This design was run with a modified .lib file in place of the original IHP SG13G2 PDK's. Gate delays, capacitances and power were changed (see the excerpt below), so these are not the results of the original IHP SG13G2. The PDK's .lef, .gds and wire RC files are unchanged.

`src/rtl/time_entry.sv`:
```
// time_entry: digit-by-digit 24-hour time entry controller.
//
// The operator keys six BCD digits (H1 H0 M1 M0 S1 S0). Each digit is
// confirmed with an enter press, checked against 24-hour limits and
// echoed on bcd. Once S0 is accepted the binary time is presented with
// a one-cycle load strobe, which presets the clock core's counters.
//
// Ports:
//   clk       in   system clock, rising edge
//   reset     in   synchronous, active-high
//   enter_n   in   raw push-button, active-low; a press accepts digit
//   cancel_n  in   raw push-button, active-low; a press aborts the entry
//   digit     in   [3:0] BCD digit candidate (static switches)
//   hour      out  [4:0] binary hour 0..23, holds last loaded value
//   minute    out  [5:0] binary minute 0..59
//   second    out  [5:0] binary second 0..59
//   load      out  one-cycle pulse, hour/minute/second are new
//   busy      out  high while an entry is in progress
//   pos       out  [2:0] index of next expected digit, 0=H1 .. 5=S0
//   bcd       out  [23:0] echo {H1,H0,M1,M0,S1,S0}, unentered slots 4'hF
//   err       out  one-cycle pulse, a digit was rejected
//   abort     out  one-cycle pulse, entry abandoned by cancel or timeout
module time_entry #(
  parameter int unsigned TIMEOUT = 250_000_000
) (
  input  logic        clk,
  input  logic        reset,
  input  logic        enter_n,
  input  logic        cancel_n,
  input  logic [3:0]  digit,
  output logic [4:0]  hour,
  output logic [5:0]  minute,
  output logic [5:0]  second,
  output logic        load,
  output logic        busy,
  output logic [2:0]  pos,
  output logic [23:0] bcd,
  output logic        err,
  output logic        abort
);

  typedef enum logic [2:0] {
    ST_IDLE,
    ST_D0,
    ST_D1,
    ST_D2,
    ST_D3,
    ST_D4,
    ST_D5,
    ST_COMMIT
  } state_t;

  localparam logic [27:0] TO_LAST = 28'(TIMEOUT - 1);

  // Key conditioning: two synchronizer flops plus one edge-detect flop.
  logic enter_s1_q, enter_s2_q, enter_dly_q;
  logic cancel_s1_q, cancel_s2_q, cancel_dly_q;
  logic enter_press, cancel_press;

  state_t      state_q;
  state_t      state_d;
  logic [27:0] to_q;
  logic [23:0] bcd_q;
  logic [23:0] bcd_d;
  logic [4:0]  hour_q;
  logic [5:0]  minute_q, second_q;
  logic        load_q, busy_q, err_q, abort_q;
  logic [2:0]  pos_q;

  logic [2:0]  cur_idx;
  logic        dig_ok;
  logic        in_timed;
  logic        timed_out;

  function automatic logic digit_valid(input logic [2:0] idx,
                                       input logic [3:0] d,
                                       input logic [3:0] h1);
    logic ok;
    case (idx)
      3'd0:       ok = (d <= 4'd2);
      3'd1:       ok = (h1 == 4'd2) ? (d <= 4'd3) : (d <= 4'd9);
      3'd2, 3'd4: ok = (d <= 4'd5);
      default:    ok = (d <= 4'd9);
    endcase
    return ok;
  endfunction

  function automatic logic [6:0] bcd2bin(input logic [3:0] tens,
                                         input logic [3:0] ones);
    // tens*10 = tens*8 + tens*2
    return ({3'b000, tens} << 3) + ({3'b000, tens} << 1) + {3'b000, ones};
  endfunction

  assign enter_press  = enter_dly_q  & ~enter_s2_q;
  assign cancel_press = cancel_dly_q & ~cancel_s2_q;

  always_comb begin
    cur_idx = 3'd0;
    state_d = ST_IDLE;
    case (state_q)
      ST_IDLE: begin cur_idx = 3'd0; state_d = ST_D1;     end
      ST_D0:   begin cur_idx = 3'd0; state_d = ST_D1;     end
      ST_D1:   begin cur_idx = 3'd1; state_d = ST_D2;     end
      ST_D2:   begin cur_idx = 3'd2; state_d = ST_D3;     end
      ST_D3:   begin cur_idx = 3'd3; state_d = ST_D4;     end
      ST_D4:   begin cur_idx = 3'd4; state_d = ST_D5;     end
      ST_D5:   begin cur_idx = 3'd5; state_d = ST_COMMIT; end
      default: begin cur_idx = 3'd0; state_d = ST_IDLE;   end
    endcase
  end

  // Echo with the candidate digit inserted; a fresh H1 starts from blank.
  always_comb begin
    bcd_d = (state_q == ST_IDLE) ? '1 : bcd_q;
    case (cur_idx)
      3'd0:    bcd_d[23:20] = digit;
      3'd1:    bcd_d[19:16] = digit;
      3'd2:    bcd_d[15:12] = digit;
      3'd3:    bcd_d[11:8]  = digit;
      3'd4:    bcd_d[7:4]   = digit;
      3'd5:    bcd_d[3:0]   = digit;
      default: ;
    endcase
  end

  assign dig_ok    = digit_valid(cur_idx, digit, bcd_q[23:20]);
  assign in_timed  = (state_q inside {ST_D1, ST_D2, ST_D3, ST_D4, ST_D5});
  assign timed_out = in_timed && (to_q == TO_LAST);

  always_ff @(posedge clk) begin
    if (reset) begin
      enter_s1_q   <= 1'b1;
      enter_s2_q   <= 1'b1;
      enter_dly_q  <= 1'b1;
      cancel_s1_q  <= 1'b1;
      cancel_s2_q  <= 1'b1;
      cancel_dly_q <= 1'b1;
      state_q      <= ST_IDLE;
      to_q         <= '0;
      bcd_q        <= '1;
      hour_q       <= '0;
      minute_q     <= '0;
      second_q     <= '0;
      load_q       <= 1'b0;
      busy_q       <= 1'b0;
      err_q        <= 1'b0;
      abort_q      <= 1'b0;
      pos_q        <= '0;
    end else begin
      enter_s1_q   <= enter_n;
      enter_s2_q   <= enter_s1_q;
      enter_dly_q  <= enter_s2_q;
      cancel_s1_q  <= cancel_n;
      cancel_s2_q  <= cancel_s1_q;
      cancel_dly_q <= cancel_s2_q;

      load_q  <= 1'b0;
      err_q   <= 1'b0;
      abort_q <= 1'b0;

      case (state_q)
        ST_IDLE: begin
          // Cancel has no effect here but still discards a coincident digit.
          to_q <= '0;
          if (enter_press && !cancel_press) begin
            if (dig_ok) begin
              bcd_q   <= bcd_d;
              state_q <= ST_D1;
              pos_q   <= 3'd1;
              busy_q  <= 1'b1;
            end else begin
              err_q <= 1'b1;
            end
          end
        end

        ST_COMMIT: begin
          state_q <= ST_IDLE;
          busy_q  <= 1'b0;
          pos_q   <= '0;
          to_q    <= '0;
        end

        default: begin
          // An enter press in the same cycle as the last timeout count wins
          // over the timeout, since the press itself restarts the counter.
          if (cancel_press || (timed_out && !enter_press)) begin
            abort_q <= 1'b1;
            state_q <= ST_IDLE;
            bcd_q   <= '1;
            busy_q  <= 1'b0;
            pos_q   <= '0;
            to_q    <= '0;
          end else if (enter_press) begin
            to_q <= '0;
            if (dig_ok) begin
              bcd_q   <= bcd_d;
              state_q <= state_d;
              if (state_q == ST_D5) begin
                // Loaded values are registered on entry so they line up
                // with load in the COMMIT cycle.
                load_q   <= 1'b1;
                hour_q   <= 5'(bcd2bin(bcd_d[23:20], bcd_d[19:16]));
                minute_q <= 6'(bcd2bin(bcd_d[15:12], bcd_d[11:8]));
                second_q <= 6'(bcd2bin(bcd_d[7:4],   bcd_d[3:0]));
                pos_q    <= '0;
              end else begin
                pos_q <= cur_idx + 3'd1;
              end
            end else begin
              err_q <= 1'b1;
            end
          end else if (in_timed) begin
            to_q <= to_q + 28'd1;
          end
        end
      endcase
    end
  end

  assign hour   = hour_q;
  assign minute = minute_q;
  assign second = second_q;
  assign load   = load_q;
  assign busy   = busy_q;
  assign pos    = pos_q;
  assign bcd    = bcd_q;
  assign err    = err_q;
  assign abort  = abort_q;

endmodule

```
`config.mk`:
```
export PLATFORM = ihp-sg13g2
export DESIGN_NAME = time_entry
export DESIGN_NICKNAME = d
export VERILOG_FILES = /design/src/rtl/time_entry.sv
export SDC_FILE = /design/constraint.sdc
export NUM_CORES = 1
export LEC_CHECK = 0
export BUFFER_PORTS_ARGS = -buffer_cell sg13g2_buf_2
export CORE_UTILIZATION = 50
export DETAILED_ROUTE_END_ITERATION = 12
export LIB_FILES = /design/modified/sg13g2_stdcell_typ_1p20V_25C.lib
export PLACE_DENSITY_LB_ADDON = 0.1
export SKIP_LAST_GASP = 1
export SYNTH_ARGS = -nofsm -noshare
export SYNTH_HDL_FRONTEND = slang
export SYNTH_SLANG_ARGS = --single-unit
```
`constraint.sdc`:
```
create_clock -name clk -period 2.4 [get_ports clk]
set_input_delay 0.36 -clock clk [delete_from_list [all_inputs] [get_ports clk]]
set_output_delay 0.36 -clock clk [all_outputs]
set_load 0.01 [all_outputs]
```
`ihp-sg13g2_excerpts/config.mk`:
```
# From ihp-sg13g2/config.mk (excerpt)
# A value set with ?= is a default, which the design's own settings replace.
export DONT_USE_CELLS += \
sg13g2_lgcp_1 \
sg13g2_sighold \
sg13g2_slgcp_1 \
sg13g2_dfrbp_2
export MIN_ROUTING_LAYER    ?= Metal2
export MAX_ROUTING_LAYER    ?= Metal5
```
`ihp-sg13g2_excerpts/tech.lef`:
```
# From ihp-sg13g2/lef/sg13g2_tech.lef (excerpt)
LAYER Metal2
  TYPE ROUTING ;
  DIRECTION VERTICAL ;
  PITCH 0.48 ;
  WIDTH 0.20 ;
END Metal2
LAYER Metal3
  TYPE ROUTING ;
  DIRECTION HORIZONTAL ;
  PITCH 0.42 ;
  WIDTH 0.20 ;
END Metal3
LAYER Metal4
  TYPE ROUTING ;
  DIRECTION VERTICAL ;
  PITCH 0.48 ;
  WIDTH 0.20 ;
END Metal4
LAYER Metal5
  TYPE ROUTING ;
  DIRECTION HORIZONTAL ;
  PITCH 0.42 ;
  WIDTH 0.20 ;
END Metal5
# From ihp-sg13g2/lef/sg13g2_stdcell.lef (excerpt)
SITE CoreSite
  CLASS CORE ;
  SIZE 0.48 BY 3.78 ;
END CoreSite
```
`ihp-sg13g2_excerpts/setRC.tcl`:
```
# From ihp-sg13g2/setRC.tcl (excerpt)
# kohm/um and pF/um, for estimates until the routed wires are extracted.
set_layer_rc -layer Metal2 -resistance 2.53519E-03 -capacitance 1.69121E-04
set_layer_rc -layer Metal3 -resistance 1.54329E-03 -capacitance 1.82832E-04
set_layer_rc -layer Metal4 -resistance 6.31424E-04 -capacitance 1.66454E-04
set_layer_rc -layer Metal5 -resistance 6.84051E-04 -capacitance 8.57431E-05
set_wire_rc -signal -resistance 2.07259E-03 -capacitance 1.73072E-04
set_wire_rc -clock -resistance 2.48603E-03 -capacitance 1.44812E-04
```
`ihp-sg13g2_excerpts/modified/cells.lib`:
```
/* Modified .lib (not the original IHP SG13G2 values) */
/* An excerpt, not the whole library; the values are the modified ones that the flow read. Cells:
   for some kinds of gate, the type with the most total area after synthesis (run 1). It also covers
   part of the worst setup path after layout (run 1). Some of that path's arcs have their delay
   table, with only the index points near the path's slews and loads. The other tables are samples,
   cut to their first index points. Other cells, attributes and tables are omitted. */
/* /design/modified/sg13g2_stdcell_typ_1p20V_25C.lib (modified) */
library (sg13g2_stdcell_typ_1p20V_25C) {
  delay_model : table_lookup;
  capacitive_load_unit (1,pf);
  leakage_power_unit : "1pW";
  time_unit : "1ns";
  voltage_unit : "1V";
  nom_voltage : 1.2;
  power_lut_template (POWER_7x7ds1) {
    variable_1 : input_transition_time;
    variable_2 : total_output_net_capacitance;
  }
  lu_table_template (TIMING_DELAY_7x7ds1) {
    variable_1 : input_net_transition;
    variable_2 : total_output_net_capacitance;
  }
  power_lut_template (passive_POWER_7x1ds1) {
    variable_1 : input_transition_time;
  }
  cell (sg13g2_a21oi_1) {
    area : 9.072;
    cell_leakage_power : 72.1205;
    pin (Y) {
      direction : "output";
      function : "!((A1*A2)+B1)";
      max_capacitance : 0.3;
      timing () {
        related_pin : "A1";
        timing_sense : negative_unate;
        timing_type : combinational;
        cell_fall (TIMING_DELAY_7x7ds1) {
          index_1 ("0.3294, 0.6408");
          index_2 ("0.001, 0.0234");
          values ( \
            "0.148005, 0.358713", \
            "0.194544, 0.473958" \
          );
        }
      }
    }
    pin (A1) {
      direction : "input";
      capacitance : 0.00280295;
    }
    pin (A2) {
      direction : "input";
      capacitance : 0.00283603;
    }
    pin (B1) {
      direction : "input";
      capacitance : 0.00267681;
    }
  }
  cell (sg13g2_and2_1) {
    area : 9.072;
    cell_leakage_power : 89.4465;
    pin (X) {
      direction : "output";
      function : "(A*B)";
      max_capacitance : 0.3;
      timing () {
        related_pin : "A";
        timing_sense : positive_unate;
        timing_type : combinational;
        cell_rise (TIMING_DELAY_7x7ds1) {
          index_1 ("0.0186, 0.0966, 0.174");
          index_2 ("0.001, 0.0234, 0.039");
          values ( \
            "0.0722643, 0.147239, 0.194876", \
            "0.107351, 0.183387, 0.23094", \
            "0.130376, 0.207313, 0.255112" \
          );
        }
      }
    }
    pin (A) {
      direction : "input";
      capacitance : 0.00266969;
    }
    pin (B) {
      direction : "input";
      capacitance : 0.00266293;
    }
  }
  cell (sg13g2_buf_1) {
    area : 7.2576;
    cell_leakage_power : 142.309;
    pin (X) {
      direction : "output";
      function : "A";
      max_capacitance : 0.3;
      timing () {
        related_pin : "A";
        timing_sense : positive_unate;
        timing_type : combinational;
        cell_rise (TIMING_DELAY_7x7ds1) {
          index_1 ("0.0186, 0.0966");
          index_2 ("0.0234, 0.039");
          values ( \
            "0.0818736, 0.112813", \
            "0.105952, 0.136941" \
          );
        }
      }
    }
    pin (A) {
      direction : "input";
      capacitance : 0.00210495;
    }
  }
  cell (sg13g2_dfrbpq_1) {
    area : 48.9888;
    cell_leakage_power : 648.355;
    pin (Q) {
      direction : "output";
      function : "IQ";
      max_capacitance : 0.3;
      timing () {
        related_pin : "CLK";
        timing_sense : non_unate;
        timing_type : rising_edge;
        cell_rise (TIMING_DELAY_7x7ds1) {
          index_1 ("0.0186, 0.0966, 0.174");
          index_2 ("0.001, 0.0234, 0.039");
          values ( \
            "0.115671, 0.163951, 0.196005", \
            "0.143473, 0.192179, 0.224319", \
            "0.162468, 0.211085, 0.243217" \
          );
        }
      }
    }
    pin (CLK) {
      direction : "input";
      capacitance : 0.00304665;
      internal_power () {
        rise_power (passive_POWER_7x1ds1) {
          index_1 ("0.0186, 0.0966");
          values ( \
            "0.0202156, 0.0195087" \
          );
        }
      }
    }
    pin (D) {
      direction : "input";
      capacitance : 0.00156158;
    }
    pin (RESET_B) {
      direction : "input";
      capacitance : 0.00559533;
    }
    ff (IQ,IQN) {
      clear : "RESET_B'";
      clocked_on : "CLK";
      next_state : "D";
    }
  }
  cell (sg13g2_inv_1) {
    area : 5.4432;
    cell_leakage_power : 74.3438;
    pin (Y) {
      direction : "output";
      function : "!(A)";
      max_capacitance : 0.3;
      timing () {
        related_pin : "A";
        timing_sense : negative_unate;
        timing_type : combinational;
        cell_rise (TIMING_DELAY_7x7ds1) {
          index_1 ("0.0186, 0.0966, 0.174");
          index_2 ("0.001, 0.0234");
          values ( \
            "0.0185082, 0.0764072", \
            "0.0358501, 0.114641", \
            "0.0445134, 0.144927" \
          );
        }
      }
    }
    pin (A) {
      direction : "input";
      capacitance : 0.00326889;
    }
  }
  cell (sg13g2_mux2_1) {
    area : 18.144;
    cell_leakage_power : 172.437;
    pin (X) {
      direction : "output";
      function : "(!S*A0)+(S*A1)";
      max_capacitance : 0.3;
      timing () {
        related_pin : "A0";
        timing_sense : positive_unate;
        timing_type : combinational;
        cell_rise (TIMING_DELAY_7x7ds1) {
          index_1 ("0.0186, 0.0966");
          index_2 ("0.001, 0.0234");
          values ( \
            "0.0769849, 0.1458", \
            "0.111591, 0.18073" \
          );
        }
      }
    }
    pin (A0) {
      direction : "input";
      capacitance : 0.00367033;
    }
    pin (A1) {
      direction : "input";
      capacitance : 0.00380769;
    }
    pin (S) {
      direction : "input";
      capacitance : 0.00666641;
    }
  }
  cell (sg13g2_nand2_1) {
    area : 7.2576;
    cell_leakage_power : 60.9342;
    pin (Y) {
      direction : "output";
      function : "!(A*B)";
      max_capacitance : 0.3;
      timing () {
        related_pin : "A";
        timing_sense : negative_unate;
        timing_type : combinational;
        cell_rise (TIMING_DELAY_7x7ds1) {
          index_1 ("0.0186, 0.0966, 0.174");
          index_2 ("0.001, 0.0234");
          values ( \
            "0.0168113, 0.0642766", \
            "0.0323421, 0.0958396", \
            "0.0400927, 0.120848" \
          );
        }
      }
    }
    pin (A) {
      direction : "input";
      capacitance : 0.00395372;
    }
    pin (B) {
      direction : "input";
      capacitance : 0.00408002;
    }
  }
  cell (sg13g2_nor2_1) {
    area : 7.2576;
    cell_leakage_power : 113.605;
    pin (Y) {
      direction : "output";
      function : "!(A+B)";
      max_capacitance : 0.3;
      timing () {
        related_pin : "A";
        timing_sense : negative_unate;
        timing_type : combinational;
        cell_fall (TIMING_DELAY_7x7ds1) {
          index_1 ("0.0966, 0.174, 0.3294");
          index_2 ("0.001, 0.0234, 0.039");
          values ( \
            "0.0591522, 0.141734, 0.184488", \
            "0.0764898, 0.182442, 0.232359", \
            "0.0996944, 0.243857, 0.307421" \
          );
        }
      }
      internal_power () {
        related_pin : "B";
        rise_power (POWER_7x7ds1) {
          index_1 ("0.0186, 0.0966");
          index_2 ("0.001, 0.0234");
          values ( \
            "0.00272673, 0.00323673", \
            "0.0026249, 0.00292754" \
          );
        }
      }
    }
    pin (A) {
      direction : "input";
      capacitance : 0.00410492;
    }
    pin (B) {
      direction : "input";
      capacitance : 0.00394073;
    }
  }
  cell (sg13g2_o21ai_1) {
    area : 9.072;
    cell_leakage_power : 86.1152;
    pin (Y) {
      direction : "output";
      function : "!((A1+A2)*B1)";
      max_capacitance : 0.3;
      timing () {
        related_pin : "A1";
        timing_sense : negative_unate;
        timing_type : combinational;
        cell_rise (TIMING_DELAY_7x7ds1) {
          index_1 ("0.0186, 0.0966, 0.174");
          index_2 ("0.001, 0.0234");
          values ( \
            "0.0481259, 0.161011", \
            "0.0686508, 0.184343", \
            "0.0819965, 0.204311" \
          );
        }
      }
    }
    pin (A1) {
      direction : "input";
      capacitance : 0.00340527;
    }
    pin (A2) {
      direction : "input";
      capacitance : 0.00337401;
    }
    pin (B1) {
      direction : "input";
      capacitance : 0.00324173;
    }
  }
  cell (sg13g2_or2_1) {
    area : 9.072;
    cell_leakage_power : 148.215;
    pin (X) {
      direction : "output";
      function : "(A+B)";
      max_capacitance : 0.3;
      timing () {
        related_pin : "A";
        timing_sense : positive_unate;
        timing_type : combinational;
        cell_rise (TIMING_DELAY_7x7ds1) {
          index_1 ("0.0186, 0.0966, 0.174");
          index_2 ("0.001, 0.0234, 0.039");
          values ( \
            "0.040584, 0.0880855, 0.119357", \
            "0.0673419, 0.11522, 0.14653", \
            "0.0845978, 0.133102, 0.164382" \
          );
        }
      }
    }
    pin (A) {
      direction : "input";
      capacitance : 0.00269094;
    }
    pin (B) {
      direction : "input";
      capacitance : 0.00250386;
    }
  }
  cell (sg13g2_tiehi) {
    area : 7.2576;
    cell_leakage_power : 51.6788;
    pin (L_HI) {
      direction : "output";
      function : "1";
    }
  }
  cell (sg13g2_xnor2_1) {
    area : 14.5152;
    cell_leakage_power : 165.552;
    pin (Y) {
      direction : "output";
      function : "!(A^B)";
      max_capacitance : 0.3;
      timing () {
        related_pin : "B";
        timing_sense : non_unate;
        timing_type : combinational;
        cell_fall (TIMING_DELAY_7x7ds1) {
          index_1 ("0.0966, 0.174, 0.3294");
          index_2 ("0.001, 0.0234");
          values ( \
            "0.0465961, 0.119761", \
            "0.0574928, 0.141231", \
            "0.0715544, 0.17666" \
          );
        }
      }
      internal_power () {
        related_pin : "B";
        rise_power (POWER_7x7ds1) {
          index_1 ("0.0186, 0.0966, 0.174");
          index_2 ("0.001, 0.0234");
          values ( \
            "0.0123297, 0.0122785", \
            "0.0118071, 0.0120514", \
            "0.0118157, 0.012073" \
          );
        }
      }
    }
    pin (A) {
      direction : "input";
      capacitance : 0.00775807;
    }
    pin (B) {
      direction : "input";
      capacitance : 0.00702187;
    }
  }
}
```
Results with the modified .lib:
After elaboration in Yosys (flattened, before gate mapping)
Index checks and enable logic that the tools add are counted.
{ "op_classes": {"add_sub_neg": 8, "magnitude_cmp": 4, "eq_ne": 16, "muxes": 40, "bitwise": 9, "n_reduce_logical": 23} }
{ "op_table": {"columns": ["op", "n"], "rows": [
  ["$mux 24", 5],
  ["$pmux 24 s2", 1],
  ["$mux 3", 11],
  ["$add 28x1->28 const B", 1],
  ["$eq 28x28->1 const B", 1],
  ["$mux 4", 6],
  ["$eq 3x3->1 const B", 6],
  ["$pmux 3 s6", 1],
  ["$pmux 3 s5", 1],
  ["$add 6x4->6", 2],
  ["$add 6x5->6", 2],
  ["$eq 3x2->1 const B", 4],
  ["$pmux 3 s2", 2],
  ["$mux 1", 10],
  ["$reduce_bool 3->1", 3],
  ["$le 4x2->1 const B", 2],
  ["$not 1->1", 7],
  ["$eq 3x1->1 const B", 2],
  ["$logic_not 3->1", 2],
  ["$reduce_and 3->1", 2],
  ["$reduce_or 2->1", 3],
  ["$reduce_or 6->1", 1],
  ["$add 5x4->5", 1],
  ["$add 5x5->5", 1],
  ["other kinds (18)", 23]
]} }
{ "totals": {"register_bits": 85, "output_inout_bits": 48} }

Depth between registers and ports, before layout
Gate-level depths: netlist (run 1).
{ "logic_depth": {"depth_word": 9, "mapped_depth": 13, "mapped_depth_nobuf": 8} }

Worst setup path before layout (run 1)
No wires, ideal clock.
{ "synth_path": {"path_kind": "in2reg", "from": "input port digit[1]", "to": "register minute_q[5] (netlist: minute[5])", "arrival_ns": 1.503, "required_time_ns": 2.291, "path_slack_ns": 0.787, "stages": 9, "cell_sequence": "buf_1 -> nand2b_1 -> mux2_2 -> and4_1 -> a221oi_1 -> a22oi_1 -> mux2_1 -> o21ai_1 -> a221oi_1"} }
{ "synth_via": {"elab_chain_cells": 4} }
{ "synth_rtl": {"columns": ["item", "line_no", "text"], "rows": [
  ["from (decl)", "30", "input logic [3:0] digit,"],
  ["branches (longest 4 deep; another with $add 6x5->6)", null, null],
  ["to (signal assigned)", "204", "minute_q <= 6'(bcd2bin(bcd_d[15:12], bcd_d[11:8]));"],
  ["to (decl)", "66", "logic [5:0] minute_q, second_q;"]
]} }
Parallel ways; which one is timed is not known.
A chain may end at the register's enable or synchronous reset.

Worst setup path in the final report (run 1)
{ "layout_path": {"from": "register state_q[2]", "to": "register minute_q[5] (netlist: minute[5])"} }
{ "layout_via": {"elab_chain_cells": 7} }
{ "layout_rtl": {"columns": ["item", "line_no", "text"], "rows": [
  ["from (decl)", "60", "state_t state_q;"],
  ["from (signal assigned)", "198", "state_q <= state_d;"],
  ["branches (longest 7 deep; another with $add 6x5->6)", null, null]
]} }
Parallel ways; which one is timed is not known.

The excerpt's cells in the synthesized netlist (run 1)
{ "synth_cell_usage": {"columns": ["cell_type", "n", "total_area_um2"], "rows": [
  ["dfrbpq_1", 85, 4164.0],
  ["nor2_1", 65, 471.7],
  ["xnor2_1", 30, 435.5],
  ["o21ai_1", 43, 390.1],
  ["nand2_1", 52, 377.4],
  ["mux2_1", 19, 344.7],
  ["a21oi_1", 30, 272.2],
  ["buf_1", 33, 239.5],
  ["and2_1", 22, 199.6],
  ["or2_1", 21, 190.5],
  ["inv_1", 29, 157.9],
  ["tiehi", 1, 7.3],
  ["other types (25)", 208, 2494.2],
  ["all cells", 638, 9744.6]
]} }

Slew, load and delay along the final worst setup path (run 1)
Loads are pin plus wire capacitance. Wire resistance can move a delay away from a plain table lookup.
{ "layout_launch": {"path_kind": "reg2reg", "launch_clk_at_ns": 0.1920} }
{ "layout_path_arcs": {"columns": ["cell_type", "pins", "edges", "input_wire_delay_ns", "in_slew_ns", "fanout", "load_pF", "cell_delay_ns"], "rows": [
  ["dfrbpq_1", "CLK->Q", "rise->rise", 0.0000, 0.0188, 6, 0.0282, 0.1738],
  ["buf_2", "A->X", "rise->rise", 0.0001, 0.0889, 8, 0.0420, 0.1088],
  ["buf_1", "A->X", "rise->rise", 0.0004, 0.0674, 8, 0.0370, 0.1237],
  ["nor2_1", "A->Y", "rise->fall", 0.0006, 0.1110, 3, 0.0142, 0.1137],
  ["a22oi_1", "A2->Y", "fall->rise", 0.0001, 0.0804, 7, 0.0288, 0.3298],
  ["a21oi_1", "A1->Y", "rise->fall", 0.0005, 0.3545, 3, 0.0141, 0.2778],
  ["nor3_1", "B->Y", "fall->rise", 0.0002, 0.2042, 1, 0.0060, 0.1901],
  ["a22oi_1", "B2->Y", "rise->fall", 0.0001, 0.1482, 2, 0.0154, 0.1974],
  ["nor2b_1", "A->Y", "fall->rise", 0.0002, 0.1692, 1, 0.0078, 0.1382],
  ["xnor2_1", "B->Y", "rise->fall", 0.0000, 0.1179, 1, 0.0039, 0.0595],
  ["a221oi_1", "B1->Y", "fall->rise", 0.0000, 0.0366, 1, 0.0030, 0.1576]
]} }
{ "layout_capture": {"arrival_ns": 2.0646, "required_time_ns": 2.4748, "path_slack_ns": 0.4102} }

Results with the modified .lib:
==> metrics.md, run 1 <==
| Metric | Value |
|---|---|
| Status | finished with violations |
| Failing checks | fanout limit |
| CP bufs+invs | 2 |
| Metal3 Wirelength | 8724 µm |
| Core area | 18940 µm² |
| CP max stage cell | a22oi_1 |
| Post-synthesis simple-gate area fraction | 26.24% |
| Root Driver | buf_8 |
| Area of the mapped netlist | 9745 µm² |
| Final period util | 82.91% |
| Fin Setup TNS | 0 ns |
| Worst endpoint required time | 2.47 ns |
| Fin crit period | 1.990 ns |
| Final-report hold violation count | 0 |
| Largest net degree at the start of global routing | 17 |
| DRT Pass-1 Iters | 4 |
| CTS tree | done |
| Max-cap check violation count | 0 |
| H-tree levels | 4 |
| RePlAce Congestion | 0.4957 |
| Gates resized, CTS repair | 0 |
| Antenna Cells | 0 |
| Min-delay worst type | flip-flop to flip-flop |
| CP Launch Type | flip-flop |
| Initial Util | 51.45% |
| DR iter-0 viols | 194 |
| PortBufs | 55 |
| Clk pin slew, worst setup/hold paths | 0.02 ns |
| Syn. warnings | 1 |
| Routed wire length | 18600 µm |
| Largest family of logic cells by synthesized area | simple AND/OR/NAND/NOR gates |
| Post-synthesis sequential area ratio | 42.73% |
| CP top delay family | compound AO/OA/AOI/OAI gates |
| Fill cell count | 1073 |
| Full die area | 30490 µm² |
| Die Wd | 174.6 µm |
| Most frequent cells in the layout | 85 x dfrbpq_1, 85 x tiehi, 65 x nor2_1 |
| Peak supply drop | 7994 µV |
| Clock Latency Late Sink | 0.20 ns |
| Clk_skew | 0.009692 ns |
| Crit. End Element | flip-flop |
| PD cells | 494.1 nW/µm² |
| Area grow syn2layout | 16.66% |
| WP data arrival | 2.06 ns |
| Mux cell area share after synthesis | 3.947% |
| # Taps | 0 |
| Library cells used by synthesis | 37 |
| # DRC | 0 |
| Critical path class | flip-flop to flip-flop |
| Max-fanout violation count | 1 |
| First-pass GRT wire length | 29480 µm |
| RSZ-0062 raised after global routing | no |
| Total power | 5.618 mW |
| IO Count | 56 |
| Syn avg cell area | 15.27 µm² |
| CP Cell Sequence | buf_2 > buf_1 > nor2_1 > a22oi_1 > a21oi_1 > nor3_1 > a22oi_1 > nor2b_1 > xnor2_1 > a221oi_1 |
| Number of synthesized register bits | 85 |
| Final setup violating endpoints | 0 |
| Die Y | 174.6 µm |
| Final Max Slew Viols | 0 |
| Bufs on Longest Clock Path | 2 |
| Crit path max fanout | 8 |
| Post-Syn Instances | 638 |
| Cell mode on critical path | a22oi_1 |
| Top Layer Used | Metal5 |
| WL/cell | 23.39 µm |
| Vias/cell | 5.709 |
| Share of layout cells above drive strength 1 | 11.82% |
| Slew HR | 80.46% |
| Wire length on Metal2 | 9432 µm |
| Final-stage net count | 794 |
| Routed wl Metal4 | 437 µm |
| Xor/xnor share of the synthesized area | 7.448% |
| Routed vias | 4539 |
| FP Rows | 36 |
| Actual slew at the worst max-slew pin | 0.4899 ns |
| Crit path largest cell delay | 0.33 ns |
| Vias in the first global route | 4762 |
| LEAKAGE | 495.7 nW |
| Post-synth top flop | dfrbpq_1 |
| CTS sink count | 85 |
| Cts-stage hold buffer count | 0 |
| DP HPWL | 14580 µm |
| Post-CTS Setup Inserts | 0 |
| Compound-cell area share of the yosys netlist | 11.45% |
| CTS buffer count | 17 |
| GRT Overall Usage | 8.402% |
| ANT nets after route | 0 |
| Initial antenna violation count | 0 |
| Grt total ovfl | 0 |
| Fmax | 0.5026 GHz |
metal layers:
layer | vias to the layer above | global-route usage [%]
Metal1 | 2427 | -
Metal2 | 2043 | 20.34
Metal3 | 67 | 13.85
Metal4 | 2 | 0.1335
Metal5 | - | 0
flip-flops by register name, summed over array words and instances, names as in the netlist, 3 cells and up:
signal,flops
state_q,3
to_q,28
bcd,24
hour,5
pos,3
minute,6
second,6
stage by stage:
step	cell area [µm²]	utilization (%)	hold slack, ns	worst slack, ns	std cells
floorplan	10350	-	0.1943	0.7875	722
global placement	10560	55.75	0.1959	0.5088	767
detailed placement	10560	55.75	0.1990	0.4494	767
CTS	11370	60.02	0.2049	0.4321	795
global route	11370	60.02	0.2093	0.1551	795
finish	11370	60.02	0.2024	0.4102	795
power breakdown:
part	internal [mW]	switching, mW
sequential	3.41	0.00260
combinational	0.0366	0.0618
clock	1.63	0.479
total	5.07	0.543
area by class of cell:
| type | instances | area [µm²] | area share, % |
|---|---|---|---|
| tie | 85 | 616.9 | 5.426 |
| timing repair buffer | 100 | 838.3 | 7.373 |
| clock buffer | 17 | 749.3 | 6.591 |
| clock inverter | 11 | 59.88 | 0.5267 |
| sequential | 85 | 4164 | 36.63 |
| multi-input combinational | 468 | 4783 | 42.07 |
| inverter | 29 | 157.9 | 1.388 |
worst paths after layout:
path,start,end,slack [ns],cells past startpoint
setup reg to reg,state_q[2]$_SDFFE_PP0P_,minute[5]$_SDFFE_PP0P_,0.41,10
hold / removal,cancel_s1_q$_SDFF_PP1_,cancel_s2_q$_SDFF_PP1_,0.20,1
hold reg to reg,cancel_s1_q$_SDFF_PP1_,cancel_s2_q$_SDFF_PP1_,0.20,1
setup / recovery,state_q[2]$_SDFFE_PP0P_,minute[5]$_SDFFE_PP0P_,0.41,10
cell families after synthesis:
kind of cell / count (synthesis)
simple gates: 288
compound gates: 109
flops: 85
buf+inv: 84
xor+xnor: 50
mux: 21
other cells: 1
cells in the mapped netlist, types with 2 or more instances:
master	count	area, µm²
dfrbpq_1	85	4164
buf_4	5	72.58
nand2_1	52	377.4
mux2_2	2	39.92
or3_1	5	63.50
nor3_2	3	48.99
a21o_1	8	101.6
inv_1	29	157.9
a21oi_1	30	272.2
nor4_1	8	87.09
buf_1	33	239.5
nand2_2	2	21.77
nand4_1	9	97.98
a22oi_1	15	162.7
xor2_1	20	290.3
nor2_2	4	43.55
xnor2_1	30	435.5
a221oi_1	7	101.6
buf_8	4	94.35
nor2b_1	18	163.3
buf_16	3	136.1
or2_1	21	190.5
and2_1	22	199.6
or4_1	2	29.03
and4_1	5	72.58
nor3_1	16	145.2
o21ai_1	43	390.1
nand2b_1	18	163.3
a21oi_2	6	87.09
nor2_1	65	471.7
buf_2	10	90.72
nand3_1	28	254.0
and3_1	8	101.6
mux2_1	19	344.7
(Power assumes the default switching activity.)
==> run 2: changes to the inputs <==
==> constraint.sdc (replaced) <==
create_clock -name clk -period 1.9 [get_ports clk]
set_input_delay 0.285 -clock clk [delete_from_list [all_inputs] [get_ports clk]]
set_output_delay 0.285 -clock clk [all_outputs]
set_load 0.01 [all_outputs]
Results with the modified .lib:
==> metrics.md, run 2 (synthesis results as in run 1) <==
| Metric | Value |
|---|---|
| Metal4 Use GR | 0% (was 0.1335%) |
| # DRC | 0 (unchanged) |
| Most crowded layer after global routing | Metal2 (unchanged) |
| FF-to-FF path depth | 10 (unchanged) |
| GRT Overall Usage | 8.451% (was 8.402%) |
| Antenna Cells | 0 (unchanged) |
| Actual slew at the worst max-slew pin | 0.3331 ns (was 0.4899 ns) |
| Max-fanout violation count | 1 (unchanged) |
| DRT Pass-1 Iters | 4 (unchanged) |
| # Taps | 0 (unchanged) |
| Full die area | 30490 µm² (unchanged) |
| GR Util Metal3 | 14.67% (was 13.85%) |
| Peak supply drop | 6751 µV (was 7994 µV) |
| Area grow syn2layout | 18.21% (was 16.66%) |
| Initial Util | 51.45% (unchanged) |
| DR iter-0 viols | 212 (was 194) |
| Final period util | 95.22% (was 82.91%) |
| Bufs on Longest Clock Path | 2 (unchanged) |
| Fin Setup TNS | 0 ns (unchanged) |
| Clk pin slew, worst setup/hold paths | 0.02 ns (about the same) |
| PD cells | 616.0 nW/µm² (was 494.1 nW/µm²) |
| Initial antenna violation count | 0 (unchanged) |
| First-pass GRT wire length | 29870 µm (was 29480 µm) |
| WP data arrival | 1.89 ns (was 2.06 ns) |
| Int Pwr | 6.413 mW (was 5.074 mW) |
| Max reg flops | 28 (unchanged) |
| Final-report hold violation count | 0 (unchanged) |
| Clk_skew | 0.002402 ns (was 0.009692 ns) |
| Largest net degree at the start of global routing | 17 (unchanged) |
| ANT nets after route | 0 (unchanged) |
| Most common cell after layout, fill and taps aside | tiehi |
| Final setup violating endpoints | 0 (unchanged) |
| Final-stage net count | 815 (was 794) |
| Crit. End Element | flip-flop (unchanged) |
| Most flops, register | to_q (unchanged) |
| Critical path class | flip-flop to flip-flop (unchanged) |
| LEAKAGE | 499.1 nW (was 495.7 nW) |
| Worst endpoint required time | 1.98 ns (was 2.47 ns) |
| P_sw | 0.6823 mW (was 0.5431 mW) |
| Clock Latency Late Sink | 0.19 ns (was 0.20 ns) |
| CP Launch Type | flip-flop (unchanged) |
| Slew HR | 86.72% (was 80.46%) |
| CTS buffer count | 17 (unchanged) |
| PortBufs | 55 (unchanged) |
| GRT Metal2 Usage | 19.62% (was 20.34%) |
| Hold Path Depth | 1 (unchanged) |
| Min-delay worst type | flip-flop to flip-flop (unchanged) |
| Fmax | 0.5527 GHz (was 0.5026 GHz) |
| Root Driver | buf_8 (unchanged) |
| Routed wire length | 18480 µm (was 18600 µm) |
| IO Count | 56 (unchanged) |
| Fin crit period | 1.809 ns (was 1.990 ns) |
| Failing checks | fanout limit (unchanged) |
| DP HPWL | 14490 µm (was 14580 µm) |
| Finished Layout Cells | 816 (was 795) |
| Fin area | 11520 µm² (was 11370 µm²) |
| H-tree levels | 4 (unchanged) |
| CTS sink count | 85 (unchanged) |
| Final Max Slew Viols | 0 (unchanged) |
| Reg power frac | 60.7% (about the same) |
| Share of layout cells above drive strength 1 | 11.76% (was 11.82%) |
| Core area | 18940 µm² (unchanged) |
| Crit path max fanout | 8 (unchanged) |
| Cell total after placement | 784 (was 767) |
| Die Wd | 174.6 µm (unchanged) |
| Vias in the first global route | 4855 (was 4762) |
| RSZ-0062 raised after global routing | yes (was no) |
| Cts-stage hold buffer count | 0 (unchanged) |
| Vias/cell | 5.706 (was 5.709) |
| Placed inst area | 10680 µm² (was 10560 µm²) |
| CTS tree | done (unchanged) |
| FP Rows | 36 (unchanged) |
| Clock Power Share | 37.4% (was 37.5%) |
| RePlAce Congestion | 0.4897 (was 0.4957) |
| Most frequent cells in the layout | 85 x tiehi, 84 x dfrbpq_1, 65 x nor2_1 (was 85 x dfrbpq_1, 85 x tiehi, 65 x nor2_1) |
| Status | finished with violations (unchanged) |
| Die Y | 174.6 µm (unchanged) |
| Grt total ovfl | 0 (unchanged) |
| Combinational power share | 1.8% (about the same) |
| Hold_ws | 0.2005 ns (was 0.2024 ns) |
| WL/cell | 22.64 µm (was 23.39 µm) |
| Routed vias | 4656 (was 4539) |
| Max-cap check violation count | 0 (unchanged) |
| Sw frac | 9.616% (was 9.668%) |
## run 2: changes by cell type in the layout (fill, tap and decap cells not counted), sizes merged
cell  delta
buf     +21
## run 2: timing repair
action	4_1_cts	5_1_grt
endpoints found under the setup margin	0	4
setup buffers	0	4
resized for setup	0	1
endpoints found under the hold margin	0	0
## run 2: routing by layer
metal | up-vias | wire length, µm
Metal3 | 83 | 9097
Metal1 | 2468 | -
Metal5 | - | 0
Metal2 | 2105 | 8989
Metal4 | 0 | 387
## run 2: power by group through the flow
stage / logic (mW) / clock network, mW / registers, mW
finish: 0.129 / 2.66 / 4.31
global route: 0.144 / 2.75 / 4.31
CTS: 0.126 / 2.69 / 4.31
detailed placement: 0.126 / 0 / 4.33
global placement: 0.124 / 0 / 4.33
floorplan: 0.0971 / 0 / 4.33
## run 2: final cells by class
cell class              count  area (µm²)
clock buffers              17       749.3
multi-input cells         468        4783
clock inverters            11       59.88
repair buffers            121       987.0
inverters                  29       157.9
fillers                  1010        7423
tie cells                  85       616.9
flip-flops and latches     85        4166
## run 2: critical path: stages, from the launching register on
cell and delay, ns:
dfrbpq_1 0.19, buf_2 0.12, buf_2 0.10, nand2b_1 0.09, mux2_2 0.24, and4_1 0.13
a221oi_1 0.19, a22oi_1 0.21, mux2_1 0.18, o21ai_1 0.05, a221oi_1 0.19
## run 2: per-stage QoR
| step | utilization, % | setup WS [ns] | total power [mW] |
|---|---|---|---|
| after floorplan | - | 0.3495 | 4.431 |
| after global placement | 56.36 | 0.1573 | 4.458 |
| after detailed placement | 56.36 | 0.1248 | 4.460 |
| after CTS | 60.63 | 0.1062 | 7.123 |
| after global routing | 60.81 | -0.01018 | 7.204 |
| final | 60.81 | 0.09084 | 7.096 |
## run 2: path summary, 6_finish.rpt
kind,from,to,slack (ns)
hold / removal,cancel_s1_q$_SDFF_PP1_,cancel_s2_q$_SDFF_PP1_,0.20
setup / recovery,state_q[2]$_SDFFE_PP0P_,minute[5]$_SDFFE_PP0P_,0.09
hold reg to reg,cancel_s1_q$_SDFF_PP1_,cancel_s2_q$_SDFF_PP1_,0.20
setup reg to reg,state_q[2]$_SDFFE_PP0P_,minute[5]$_SDFFE_PP0P_,0.09
